**src/rtl/phase_sequencer.sv**
```systemverilog
// Receiving end of the five-phase clock interface: tracks the instruction stage from the
// phase strobes, checks their ordering, counts retired instructions and raises stop requests.
module phase_sequencer #(
  parameter int unsigned CNT_W   = 16,
  parameter int unsigned TIMEOUT = 15
) (
  input  logic             clock,
  input  logic             reset_n,
  input  logic [4:0]       phase_in,
  input  logic             halt_req,
  input  logic             stop_ack,
  output logic [2:0]       stage,
  output logic [4:0]       stage_onehot,
  output logic             instr_done,
  output logic [CNT_W-1:0] instr_count,
  output logic             stop_req,
  output logic             seq_error,
  output logic [1:0]       err_code
);

  localparam int unsigned GAP_W = $clog2(TIMEOUT + 1);

  typedef enum logic [2:0] {
    ST_P0   = 3'd0,
    ST_P1   = 3'd1,
    ST_P2   = 3'd2,
    ST_P3   = 3'd3,
    ST_P4   = 3'd4,
    ST_IDLE = 3'd7
  } stage_e;

  stage_e           stage_q, stage_d;
  logic [GAP_W-1:0] gap_q, gap_d;
  logic [4:0]       onehot_q, onehot_d;
  logic             done_q, done_d;
  logic [CNT_W-1:0] cnt_q, cnt_d;
  logic             stop_q, stop_d;
  logic             err_q, err_d;
  logic [1:0]       code_q, code_d;

  logic             is_none, is_one, accept4, err_hit;
  logic [2:0]       one_idx;
  logic [1:0]       err_new;

  // Strobe classification: none, exactly one (with its index), or several
  always_comb begin
    is_none = (phase_in == 5'd0);
    is_one  = !is_none && ((phase_in & (phase_in - 5'd1)) == 5'd0);
    one_idx = 3'd0;
    for (int i = 0; i < 5; i++) begin
      if (phase_in[i]) one_idx = 3'(i);
    end
  end

  // Stage transitions, gap timing and error detection
  always_comb begin
    stage_d = stage_q;
    gap_d   = gap_q;
    accept4 = 1'b0;
    err_hit = 1'b0;
    err_new = 2'd0;
    case (stage_q)
      ST_IDLE: begin
        if (is_one && one_idx == 3'd0) begin
          stage_d = ST_P0;
          gap_d   = '0;
        end
      end
      ST_P4: begin
        if (is_one && one_idx == 3'd0) begin
          stage_d = ST_P0;
          gap_d   = '0;
        end else if (!is_none) begin
          stage_d = ST_IDLE;
          gap_d   = '0;
          err_hit = 1'b1;
          err_new = 2'd2;
        end
      end
      default: begin
        if (is_one && one_idx == stage_q + 3'd1) begin
          stage_d = stage_e'(one_idx);
          gap_d   = '0;
          accept4 = (one_idx == 3'd4);
        end else if (is_none) begin
          if (gap_q >= GAP_W'(TIMEOUT - 1)) begin
            stage_d = ST_IDLE;
            gap_d   = '0;
            err_hit = 1'b1;
            err_new = 2'd3;
          end else begin
            gap_d = gap_q + GAP_W'(1);
          end
        end else if (is_one && one_idx == 3'd0) begin
          stage_d = ST_P0;
          gap_d   = '0;
          err_hit = 1'b1;
          err_new = 2'd1;
        end else begin
          stage_d = ST_IDLE;
          gap_d   = '0;
          err_hit = 1'b1;
          err_new = 2'd2;
        end
      end
    endcase
  end

  // Output-side next values: retire count, stop handshake, sticky first-error capture
  always_comb begin
    onehot_d = 5'd0;
    if (stage_d != ST_IDLE) onehot_d = 5'd1 << stage_d;
    done_d = accept4;
    cnt_d  = cnt_q;
    if (accept4) cnt_d = cnt_q + CNT_W'(1);
    if (stop_q) stop_d = !stop_ack;
    else        stop_d = accept4 && halt_req;
    err_d  = err_q | err_hit;
    code_d = code_q;
    if (err_hit && !err_q) code_d = err_new;
  end

  always_ff @(posedge clock or negedge reset_n) begin
    if (!reset_n) begin
      stage_q  <= ST_IDLE;
      gap_q    <= '0;
      onehot_q <= 5'd0;
      done_q   <= 1'b0;
      cnt_q    <= '0;
      stop_q   <= 1'b0;
      err_q    <= 1'b0;
      code_q   <= 2'd0;
    end else begin
      stage_q  <= stage_d;
      gap_q    <= gap_d;
      onehot_q <= onehot_d;
      done_q   <= done_d;
      cnt_q    <= cnt_d;
      stop_q   <= stop_d;
      err_q    <= err_d;
      code_q   <= code_d;
    end
  end

  assign stage        = stage_q;
  assign stage_onehot = onehot_q;
  assign instr_done   = done_q;
  assign instr_count  = cnt_q;
  assign stop_req     = stop_q;
  assign seq_error    = err_q;
  assign err_code     = code_q;

endmodule

```
**config.mk**
```make
export PLATFORM = asap7
export DESIGN_NAME = phase_sequencer
export DESIGN_NICKNAME = d
export VERILOG_FILES = /design/src/rtl/phase_sequencer.sv
export SDC_FILE = /design/constraint.sdc
export NUM_CORES = 1
export LEC_CHECK = 0
export BUFFER_PORTS_ARGS = -buffer_cell BUFx2_ASAP7_75t_R
export CAP_MARGIN = 15
export CORE_MARGIN = 1
export CORE_UTILIZATION = 25
export CORNER = WC
export DETAILED_ROUTE_END_ITERATION = 8
export SLEW_MARGIN = 30
export SYNTH_ARGS = -nofsm -noshare
export SYNTH_HDL_FRONTEND = slang
export SYNTH_SLANG_ARGS = --single-unit
```
**constraint.sdc**
```tcl
# times in ps, capacitances in fF
create_clock -name clock -period 1020 [get_ports clock]
set_clock_uncertainty 20 [all_clocks]
set_input_delay 102 -clock clock [delete_from_list [all_inputs] [get_ports clock]]
set_output_delay 102 -clock clock [all_outputs]
set_load 5 [all_outputs]
```
## After elaboration in Yosys (flattened, before gate mapping)

Index checks and enable logic that the tools add are counted.

- Bits in registers: 33
- Bits of input ports: 9
- Output and inout bits: 29
- Logic and storage cells: 72

- Add/subtract/negate cells: 4
- Magnitude comparators: 1
- Eq/ne operators: 7
- Shifts and indexed selects: 1
- Muxes and demuxes: 36
- Bitwise logic cells: 2
- Reductions and logical operators: 13

Operators by type and width:

| cell | number |
|---|---|
| 3-bit two-way mux | 9 |
| 4-bit two-way mux | 6 |
| 16-bit by 1-bit adder with 16-bit output, second input constant | 1 |
| 2-bit two-way mux | 7 |
| 5-bit logical NOT | 2 |
| 3-bit == test, second input constant | 3 |
| 1-bit two-way mux | 9 |
| 4-bit case mux with 2 select lines | 1 |
| 3-bit inequality test, second input constant | 2 |
| 3-bit case mux with 2 select lines | 1 |
| 5-bit bitwise AND | 1 |
| 1-bit logical AND | 5 |
| 5-bit two-way mux | 1 |
| 1-bit by 3-bit << shifter with 5-bit output, first input constant | 1 |
| 5-bit by 1-bit subtractor with 5-bit output, second input constant | 1 |
| 4-bit by 1-bit adder with 4-bit output, second input constant | 1 |
| 4-bit >= comparator, second input constant | 1 |
| 2-bit case mux with 2 select lines | 1 |
| 3-bit by 1-bit adder with 3-bit output, second input constant | 1 |
| 3-bit == test | 1 |
| 1-bit logical NOT | 3 |
| 3-bit logical NOT | 1 |
| 2-bit inequality test, second input constant | 1 |
| 1-bit case mux with 2 select lines | 1 |
| 3 further kinds | 3 |

## Logic depth before layout (Yosys ltp)

Gate-level depths: netlist of run 1.

- Word-level depth: 12
- Mapped depth: 10
- Gate-level depth less buffers: 8

## Least setup slack after synthesis of run 1

No wires, ideal clock.

- Kind: register to register
- From: register cnt_q[1] (netlist: instr_count[1])
- To: register cnt_q[12] (netlist: instr_count[12])
- Library setup time: 34.8 ps
- Data arrival time: 449.9 ps
- Required time: 965.2 ps
- Setup slack: 515.4 ps
- Stages on the path, launching flop included: 6
- Path buffers: 0
- Clock period less this slack: 504.6 ps
- Cell sequence: DFFASRHQNx1 OR5x1 OR3x1 OR4x1 OR4x1 XNOR2x2

- Word-level cells in the longest chain between the ends: 1

RTL lines:

| what | RTL line | RTL |
|---|---|---|
| start, declared | 36 | `logic [CNT_W-1:0] cnt_q, cnt_d;` |
| start signal, assigned | 138 | `cnt_q <= cnt_d;` |
| 16-bit by 1-bit adder with 16-bit output | 115 | `if (accept4) cnt_d = cnt_q + CNT_W'(1);` |

Every way passes these cells.
A chain may end at the register's enable or synchronous reset.

## Worst setup path after layout of run 1

- From: register stage_q[1] (netlist: stage[1])
- To: register onehot_q[0] (netlist: stage_onehot[0])

- Word-level cells in the longest chain between the ends: 7
- Elaborated cells on any way between the ends: 15

RTL lines:

| what | RTL line | RTL |
|---|---|---|
| start, declared | 32 | `stage_e stage_q, stage_d;` |
| start signal, assigned | 134 | `stage_q <= stage_d;` |
| 3-bit by 1-bit adder with 3-bit output | 81 | `if (is_one && one_idx == stage_q + 3'd1) begin` |
| 3-bit == test | 81 |  |
| 1-bit logical AND | 81 |  |
| 3-bit two-way mux | 81 |  |
| 3-bit case mux with 2 select lines * | 62 | `case (stage_q)` |
| 3-bit inequality test or 1-bit by 3-bit << shifter with 5-bit output (tied branches) | 112 | `if (stage_d != ST_IDLE) onehot_d = 5'd1 << stage_d;` |
| 5-bit two-way mux * | 112 |  |
| via onehot_d[0] | 34 | `logic [4:0] onehot_q, onehot_d;` |
| end signal, assigned | 136 | `onehot_q <= onehot_d;` |
| end, declared | 34 |  |

Mark *: on every way through the listed nets, which the timed path passes. The rest lies on a longest branch.

==> flow_metrics.env, run 1 <==
export IMPL_first_pass_iters=2
export IMPL_cp_arrival_ps=599
export IMPL_status="finished, final reports clean"
export IMPL_core_area_um2=112
export IMPL_die_area_um2=161
export IMPL_grt_pass1_wl_um=847
export IMPL_slew_headroom=0.379
export IMPL_route_final_wire_length_um=514
export IMPL_synth_area_leaders="DFFASRHQNx1 44%, XNOR2x2 9.0%, INVx1 5.2%"
export IMPL_fin_hold_ws_ps=19.2
export IMPL_htree_levels=2
export IMPL_hp_class="input pin to async pin"
export IMPL_multi_input_area_um2=13.2
export IMPL_start_util=0.254
export IMPL_yosysTopAreaCellShare=0.440
export IMPL_worstSkewPairLatency_ps=79
export IMPL_grt_max_degree=34
export IMPL_worstMarginPinSlew_ps=199
export IMPL_timing_setup_tns_ps=0
export IMPL_drc=0
export IMPL_synth_distinct_cells=36
export IMPL_layout_commonest_cell="BUFx2"
export IMPL_critPathMaxFanout=8
export IMPL_fillers=549
export IMPL_dp_hpwl_um=404
export IMPL_period_share=0.554
export IMPL_ys_seq_area_frac=0.440
export IMPL_p_per_area_mw_per_mm2=2650
export IMPL_finalSetupViolations=0
export IMPL_slew_violations=0
export IMPL_ctsResizeCount=0
export IMPL_worstPathRequired_ps=1054
export IMPL_peakVddDrop_mv=0.695
export IMPL_via_count=1930
export IMPL_endpoint_kind="flop"
export IMPL_synthFlopType="DFFASRHQNx1"
export IMPL_cts_hold_buf=0
export IMPL_place_area_um2=33.8
export IMPL_r2r_start="stage[1]$_DFF_PN1_"
export IMPL_p_leak_nw=344
export IMPL_ios=38
export IMPL_criticalPathCategory="flop to flop"
export IMPL_rsz0062_at_grt="no"
export IMPL_ys_warn_count=1
export IMPL_clkSlewWorstSetupHoldPaths_ps=30
export IMPL_drive_above_1_share=0.316
export IMPL_tritoncts="built"
export IMPL_clk_root_buffer_cell="BUFx4"
export IMPL_yosysTopAreaCell="DFFASRHQNx1"
export IMPL_r2r_setup_slack_ps=455
export IMPL_cts_buffer_depth=2
export IMPL_hold_viol=0
export IMPL_rows=39
export IMPL_vias_per_cell=5.61
export IMPL_cp_startpoint="stage[1]$_DFF_PN1_"
export IMPL_areaGrowthSynthToFinish_pct=22.4
export IMPL_antenna_left=0
export IMPL_cts_setup_buffers=0
export IMPL_cts_buffers_inserted=5
export IMPL_die_y_um=12.7
export IMPL_num_antenna_cells=0
export IMPL_most_common_layout_cells="37 x BUFx2, 34 x INVx1, 33 x DFFASRHQNx1, 33 x TIEHIx1"
export IMPL_drv_cap=0
export IMPL_nets=274
export IMPL_seqCellArea_um2=12.5
export IMPL_gr_usage_all_layers=0.0403
export IMPL_timing_fmax_ghz=1.77
export IMPL_wire_per_inst_um=1.49
export IMPL_grt_pass1_vias=1823
export IMPL_synth_seq_cells=33
export IMPL_drt_iter0_drc=73
export IMPL_overflow=0
export IMPL_cts_sink_count=33
export IMPL_port_buffers=37
export IMPL_synth_area_per_cell_um2=0.144
export IMPL_die_x_um=12.7
export IMPL_gp_congestion=0.515
export IMPL_synth_async_reset_ratio=1.00
export IMPL_fin_area_um2=34.8
export IMPL_synth_area_um2=28.5
export IMPL_crit_path_start_kind="flop"
export IMPL_synthCells=197
export IMPL_period_minus_slack_ps=565
## Yosys cell counts, types with 2 or more instances
cell         instances
OR5x1                3
INVx3                2
NOR3x1               2
AND2x2               3
AO221x1              2
OR3x1               16
NAND3x1              3
NAND2x1              9
AOI21x1              6
AND4x1               5
AND3x1               2
AND4x2               2
BUFx6f               4
OR5x2                2
OA21x2               5
OR2x4                2
INVx1               34
DFFASRHQNx1         33
AO21x1               9
BUFx3                2
OR2x2                2
OAI21x1              5
NOR2x1               9
XNOR2x2             16
OR4x1                8
## registers in the layout (all words and copies together), names as in the netlist
name,count
stage,3
instr_count,16
stage_onehot,5
stop_req,1
err_code,2
seq_error,1
instr_done,1
gap_q,4
## final timing paths
path	end	cells after the start
worst max-delay path	stage_onehot[0]$_DFF_PN0_	6
worst min-delay path	stage_onehot[2]$_DFF_PN0_	1
worst max register to register	stage_onehot[0]$_DFF_PN0_	6
worst min register to register	err_code[1]$_DFFE_PN0P_	1
max in group asynchronous	stage[2]$_DFF_PN1_	1
min in group clock	stop_req$_DFF_PN0_	3
## cell type report
type,instances,share of cell area
Inverter,37,0.0486
Tap cell,78,0.0653
Multi-Input combinational cell,118,0.379
Clock buffer,8,0.0285
Sequential cell,33,0.359
Tie cell,33,0.0414
Timing Repair Buffer,37,0.0779
## critical path, stage by stage (launching register included)
cell and delay [ps]:
DFFASRHQNx1 141, OR2x4 78, AO21x1 42, AO221x1 86, NAND3x1 59, AND3x2 61, AND4x2 51
## stage by stage
stage | util | worst slack, ps | std cells | power (W)
finish | 0.311 | 455 | 344 | 0.0000922
global route | 0.311 | 436 | 344 | 0.0000962
CTS | 0.311 | 459 | 344 | 0.0000931
detailed placement | 0.302 | 436 | 336 | 0.0000690
global placement | 0.302 | 439 | 336 | 0.0000689
floorplan | - | 515 | 229 | 0.0000648
## per-layer routing
metal  vias up  routed length [um]  track usage
M5           0                  16       0.0106
M7           -                   0            0
M1         758                   -            -
M2        1065                 192       0.0832
M4          27                  37       0.0177
M6           0                   0            0
M3          80                 269       0.0848
## cell families (layout without fill, tap and decap cells)
group,Yosys count,in the layout,share of synthesized area
xor+xnor,17,17,0.0958
compound gates,31,31,0.122
buf+inv,45,82,0.0948
other cells,1,33,0.00154
simple gates,70,70,0.246
flops,33,33,0.440
## report_power, final
part           total (W)  switching [W]  internal, W
Combinational  0.0000367      0.0000213    0.0000152
Sequential     0.0000314     0.00000474    0.0000266
Clock          0.0000240     0.00000994    0.0000140
Note: power is estimated with default switching activity, not from simulation.
==> inputs of run 2 (changes only) <==
- clock period: 1020 -> 580 ps (I/O delays scaled with it)
==> run 2 against run 1 <==
Effect of this change:
- the run now ends with hold timing unresolved
- via count increased by 2.8%
- combinational power up 86%
- die area stayed put
- core utilization grew 0.59 points
- global-route usage hardly changed
- sequential share of layout area shrank 0.66 points
- hold slack got worse by 21 ps
- sequential power up 71%
- cell area grew 1.9%
- total power up 78%
- fmax up 4.0%
- critical path type unchanged
- largest cell class unchanged
==> flow_metrics.env, run 2 (synthesis gave the netlist of run 1 again) <==
export IMPL_die_x_um=12.7
export IMPL_cts_hold_buf=2
export IMPL_cp_arrival_ps=578
export IMPL_dr_wl_m3_um=266
export IMPL_grt_pass1_vias=1851
export IMPL_max_stage_delay_ps=128
export IMPL_routedLengthm2_um=203
export IMPL_clk_root_buffer_cell="BUFx4"
export IMPL_largest_reg_flops=16
export IMPL_ctsResizeCount=0
export IMPL_r2r_cells=6
export IMPL_die_area_um2=161
export IMPL_r2r_setup_slack_ps=36
export IMPL_period_share=0.937
export IMPL_r2r_start="stage[1]$_DFF_PN1_"
export IMPL_worstPathCellList="OR2x4 -> AO21x1 -> AO221x1 -> NAND3x1 -> AND3x2 -> AND4x2"
export IMPL_gp_congestion=0.511
export IMPL_gr_usage_all_layers=0.0399
export IMPL_period_minus_slack_ps=544
export IMPL_drv_cap=0
export IMPL_crit_cells=6
export IMPL_grt_max_degree=34
export IMPL_route_final_wire_length_um=521
export IMPL_wl_m4_um=31
export IMPL_wire_per_inst_um=1.48
export IMPL_cp_top_family="simple AND/OR/NAND/NOR gates"
export IMPL_violations="hold timing"
export IMPL_vias_per_cell=5.62
export IMPL_via_count=1984
export IMPL_crit_path_start_kind="flop"
export IMPL_clkSlewWorstSetupHoldPaths_ps=31
export IMPL_grt_pass1_wl_um=847
export IMPL_critPathBufInv=0
export IMPL_reg2reg_to="stage_onehot[0]$_DFF_PN0_"
export IMPL_hold_viol=1
export IMPL_dp_hpwl_um=411
export IMPL_worstSkewPairLatency_ps=78
export IMPL_worstMarginPinSlew_ps=169
export IMPL_criticalPathCategory="flop to flop"
export IMPL_cts_setup_buffers=0
export IMPL_port_buffers=37
export IMPL_drc=0
export IMPL_p_per_area_mw_per_mm2=4630
export IMPL_place_area_um2=34.4
export IMPL_p_leak_nw=357
export IMPL_cts_buffers_inserted=5
export IMPL_nets=283
export IMPL_cp_startpoint="stage[1]$_DFF_PN1_"
export IMPL_start_util=0.254
export IMPL_critPathMaxFanout=8
export IMPL_drt_iter0_drc=53
export IMPL_critPathSlowestCell="DFFASRHQNx1"
export IMPL_overflow=0
export IMPL_fillers=567
export IMPL_fin_hold_ws_ps=-1.99
export IMPL_slew_violations=0
export IMPL_timing_fmax_ghz=1.84
export IMPL_fin_area_um2=35.5
export IMPL_endpoint_kind="flop"
export IMPL_worstPathRequired_ps=614
export IMPL_drive_above_1_share=0.338
export IMPL_cts_sink_count=33
export IMPL_finalSetupViolations=0
export IMPL_areaGrowthSynthToFinish_pct=24.7
export IMPL_ios=38
export IMPL_tritoncts="built"
export IMPL_most_common_layout_cells="46 x BUFx2, 34 x INVx1, 33 x DFFASRHQNx1, 33 x TIEHIx1"
export IMPL_num_antenna_cells=0
export IMPL_slew_headroom=0.473
export IMPL_cts_buffer_depth=2
export IMPL_htree_levels=2
export IMPL_die_y_um=12.7
export IMPL_peakVddDrop_mv=1.29
export IMPL_hp_class="input pin to async pin"
export IMPL_core_area_um2=112
export IMPL_layout_commonest_cell="BUFx2"
export IMPL_timing_setup_tns_ps=0
export IMPL_final_core_util=0.317
export IMPL_first_pass_iters=2
export IMPL_rsz0062_at_grt="no"
export IMPL_rows=39
export IMPL_endpoint="stage_onehot[0]$_DFF_PN0_"
export IMPL_status="finished with violations"
export IMPL_total_power_w=0.000164
export IMPL_antenna_left=0
## run 2: cell types whose count changed in the layout (fill, tap and decap cells not counted), sizes merged
cell | previous run | this run
BUF | 45 | 54
## run 2: where the power goes
part / internal [W] / total (W) / switching [W]
clock network: 0.0000247 / 0.0000426 / 0.0000179
logic: 0.0000282 / 0.0000683 / 0.0000398
registers: 0.0000468 / 0.0000536 / 0.00000672
## run 2: metrics by stage
stage	setup WS [ps]	hold slack, ps	instances
6_report	36.4	-1.99	353
5_1_grt	19.9	2.21	353
4_1_cts	36.7	2.76	353
3_5_place_dp	36.8	66.3	343
3_3_place_gp	40.1	65.8	343
2_1_floorplan	75.4	-4.84	229
## run 2: worst min path at each step
stage	startpoint	endpoint	slack (ps)	cells after the start
after floorplan	reset_n	stage[0]$_DFF_PN1_	-5	0
after global placement	err_code[1]$_DFFE_PN0P_	err_code[1]$_DFFE_PN0P_	66	1
after detailed placement	err_code[1]$_DFFE_PN0P_	err_code[1]$_DFFE_PN0P_	66	1
after CTS	reset_n	stage_onehot[2]$_DFF_PN0_	3	2
after global routing	reset_n	stage_onehot[2]$_DFF_PN0_	2	2
final	reset_n	stage_onehot[2]$_DFF_PN0_	-2	2
## run 2: area by class of cell
cell class / instances / area [um^2] / share of cell area
Tie cell: 33 / 1.44 / 0.0407
Timing Repair Buffer: 46 / 3.37 / 0.0949
Multi-Input combinational cell: 118 / 13.2 / 0.372
Sequential cell: 33 / 12.5 / 0.353
Tap cell: 78 / 2.27 / 0.0641
Inverter: 37 / 1.69 / 0.0477
Clock buffer: 8 / 0.991 / 0.0279
## run 2: routing by layer
layer | track usage | part of all wire
M2 | 0.0836 | 0.39
M3 | 0.0814 | 0.51
M4 | 0.0172 | 0.060
M5 | 0.0129 | 0.036
M6 | 0 | 0
M7 | 0 | 0
==> inputs of run 3 (changes only) <==
- CELL_PAD_IN_SITES_DETAIL_PLACEMENT: not set -> 0
- CELL_PAD_IN_SITES_GLOBAL_PLACEMENT: not set -> 1
- PLACE_DENSITY_LB_ADDON: not set -> 0.1
==> run 3 against run 2 <==
Effect of this change:
- cell count grew 0.85%
- total power fell by 4.0%
- routed wire length rose by 8.1%
- the run still ends with hold timing unresolved
- largest power group unchanged
- die area unchanged
- core utilization is 0.065 points higher
- register-to-register slack worse by 6 ps
==> flow_metrics.env, run 3 (synthesis gave the netlist of run 1 again) <==
export IMPL_core_area_um2=112
export IMPL_timing_fmax_ghz=1.82
export IMPL_p_per_area_mw_per_mm2=4440
export IMPL_vias_per_cell=5.47
export IMPL_cp_arrival_ps=584
export IMPL_port_buffers=37
export IMPL_cts_buffer_depth=2
export IMPL_endpoint_kind="flop"
export IMPL_die_x_um=12.7
export IMPL_fin_hold_ws_ps=-0.209
export IMPL_drive_above_1_share=0.345
export IMPL_period_minus_slack_ps=550
export IMPL_rows=39
export IMPL_worstMarginPinSlew_ps=117
export IMPL_criticalPathCategory="flop to flop"
export IMPL_via_count=1947
export IMPL_tritoncts="built"
export IMPL_nets=287
export IMPL_rsz0062_at_grt="no"
export IMPL_crit_path_start_kind="flop"
export IMPL_finalSetupViolations=0
export IMPL_status="finished with violations"
export IMPL_route_final_wire_length_um=563
export IMPL_worstSkewPairLatency_ps=78
export IMPL_first_pass_iters=2
export IMPL_overflow=0
export IMPL_peakVddDrop_mv=1.21
export IMPL_period_share=0.948
export IMPL_worstPathRequired_ps=614
export IMPL_grt_max_degree=18
export IMPL_p_leak_nw=356
export IMPL_clk_root_buffer_cell="BUFx4"
export IMPL_antenna_left=0
export IMPL_layout_commonest_cell="BUFx2"
export IMPL_hold_viol=3
export IMPL_largest_reg_flops=16
export IMPL_drt_iter0_drc=51
export IMPL_critPathMaxFanout=8
export IMPL_hp_class="input pin to async pin"
export IMPL_clkSlewWorstSetupHoldPaths_ps=31
export IMPL_grt_pass1_wl_um=912
export IMPL_die_y_um=12.7
export IMPL_violations="hold timing"
export IMPL_die_area_um2=161
export IMPL_slew_headroom=0.635
export IMPL_cts_sink_count=33
export IMPL_gr_usage_all_layers=0.0437
export IMPL_total_power_w=0.000158
export IMPL_htree_levels=2
export IMPL_areaGrowthSynthToFinish_pct=24.9
export IMPL_gp_congestion=0.496
export IMPL_start_util=0.254
export IMPL_slew_violations=0
export IMPL_wire_per_inst_um=1.58
export IMPL_dp_hpwl_um=442
export IMPL_grt_pass1_vias=1894
export IMPL_most_common_layout_cells="49 x BUFx2, 34 x INVx1, 33 x DFFASRHQNx1, 33 x TIEHIx1"
export IMPL_num_antenna_cells=0
export IMPL_timing_setup_tns_ps=0
export IMPL_cts_buffers_inserted=5
export IMPL_drv_cap=0
export IMPL_drc=0
export IMPL_ios=38
## run 3: cell count changes in the layout (fill, tap and decap cells not counted), sizes merged
| cell | before | now |
|---|---|---|
| BUF | 54 | 57 |
## run 3: report_power, final
group          leakage (nW)  switching (W)   total, W  internal, W
Combinational           270      0.0000407  0.0000698    0.0000289
Clock                  12.5      0.0000169  0.0000349    0.0000180
Sequential             74.0     0.00000629  0.0000532    0.0000468
Total                   356      0.0000639   0.000158    0.0000937
## run 3: path summary, 6_finish.rpt
check / start / endpoint / slack [ps] / cells after the start
min in group clock: halt_req / stop_req$_DFF_PN0_ / 8 / 3
min reg2reg: err_code[1]$_DFFE_PN0P_ / err_code[1]$_DFFE_PN0P_ / 65 / 1
max reg2reg: stage[1]$_DFF_PN1_ / stage_onehot[0]$_DFF_PN0_ / 30 / 6
max in group asynchronous: reset_n / seq_error$_DFF_PN0_ / 438 / 4
max: stage[1]$_DFF_PN1_ / stage_onehot[0]$_DFF_PN0_ / 30 / 6
min: reset_n / stage[1]$_DFF_PN1_ / -0.2 / 3
## run 3: metrics by stage
stage | area (um^2) | setup WS [ps] | utilization | std cells
after floorplan | 29.9 | 75.4 | - | 229
after global placement | 34.5 | 33.9 | 0.308 | 345
after detailed placement | 34.5 | 31.5 | 0.308 | 345
after CTS | 35.6 | 32.0 | 0.317 | 356
after global routing | 35.6 | 21.2 | 0.317 | 356
final | 35.6 | 30.1 | 0.317 | 356
## run 3: layer usage
layer	vias up	wire, um	global-route usage
M4	19	32	0.0152
M2	1080	249	0.100
M5	0	15	0.0137
M6	0	0	0
M3	65	265	0.0852
M7	-	0	0
M1	783	-	-
## run 3: timing repair
action,in CTS,in global routing
endpoints found under the hold margin,17,0
hold buffers,4,0
setup buffers,0,0
resized for setup,0,0
## run 3: critical path: stages, from the launching register on
cell and delay [ps]:
DFFASRHQNx1 134, OR2x4 75, AO21x1 42, AO221x1 84
NAND3x1 58, AND3x2 60, AND4x2 52
## run 3: area by class of cell
class | count | area, um^2
clock buffer | 7 | 0.758
fill | 592 | 76.5
inverter | 37 | 1.69
multi-input combinational | 118 | 13.2
sequential | 33 | 12.5
tap | 78 | 2.27
tie | 33 | 1.44
timing repair buffer | 50 | 3.67
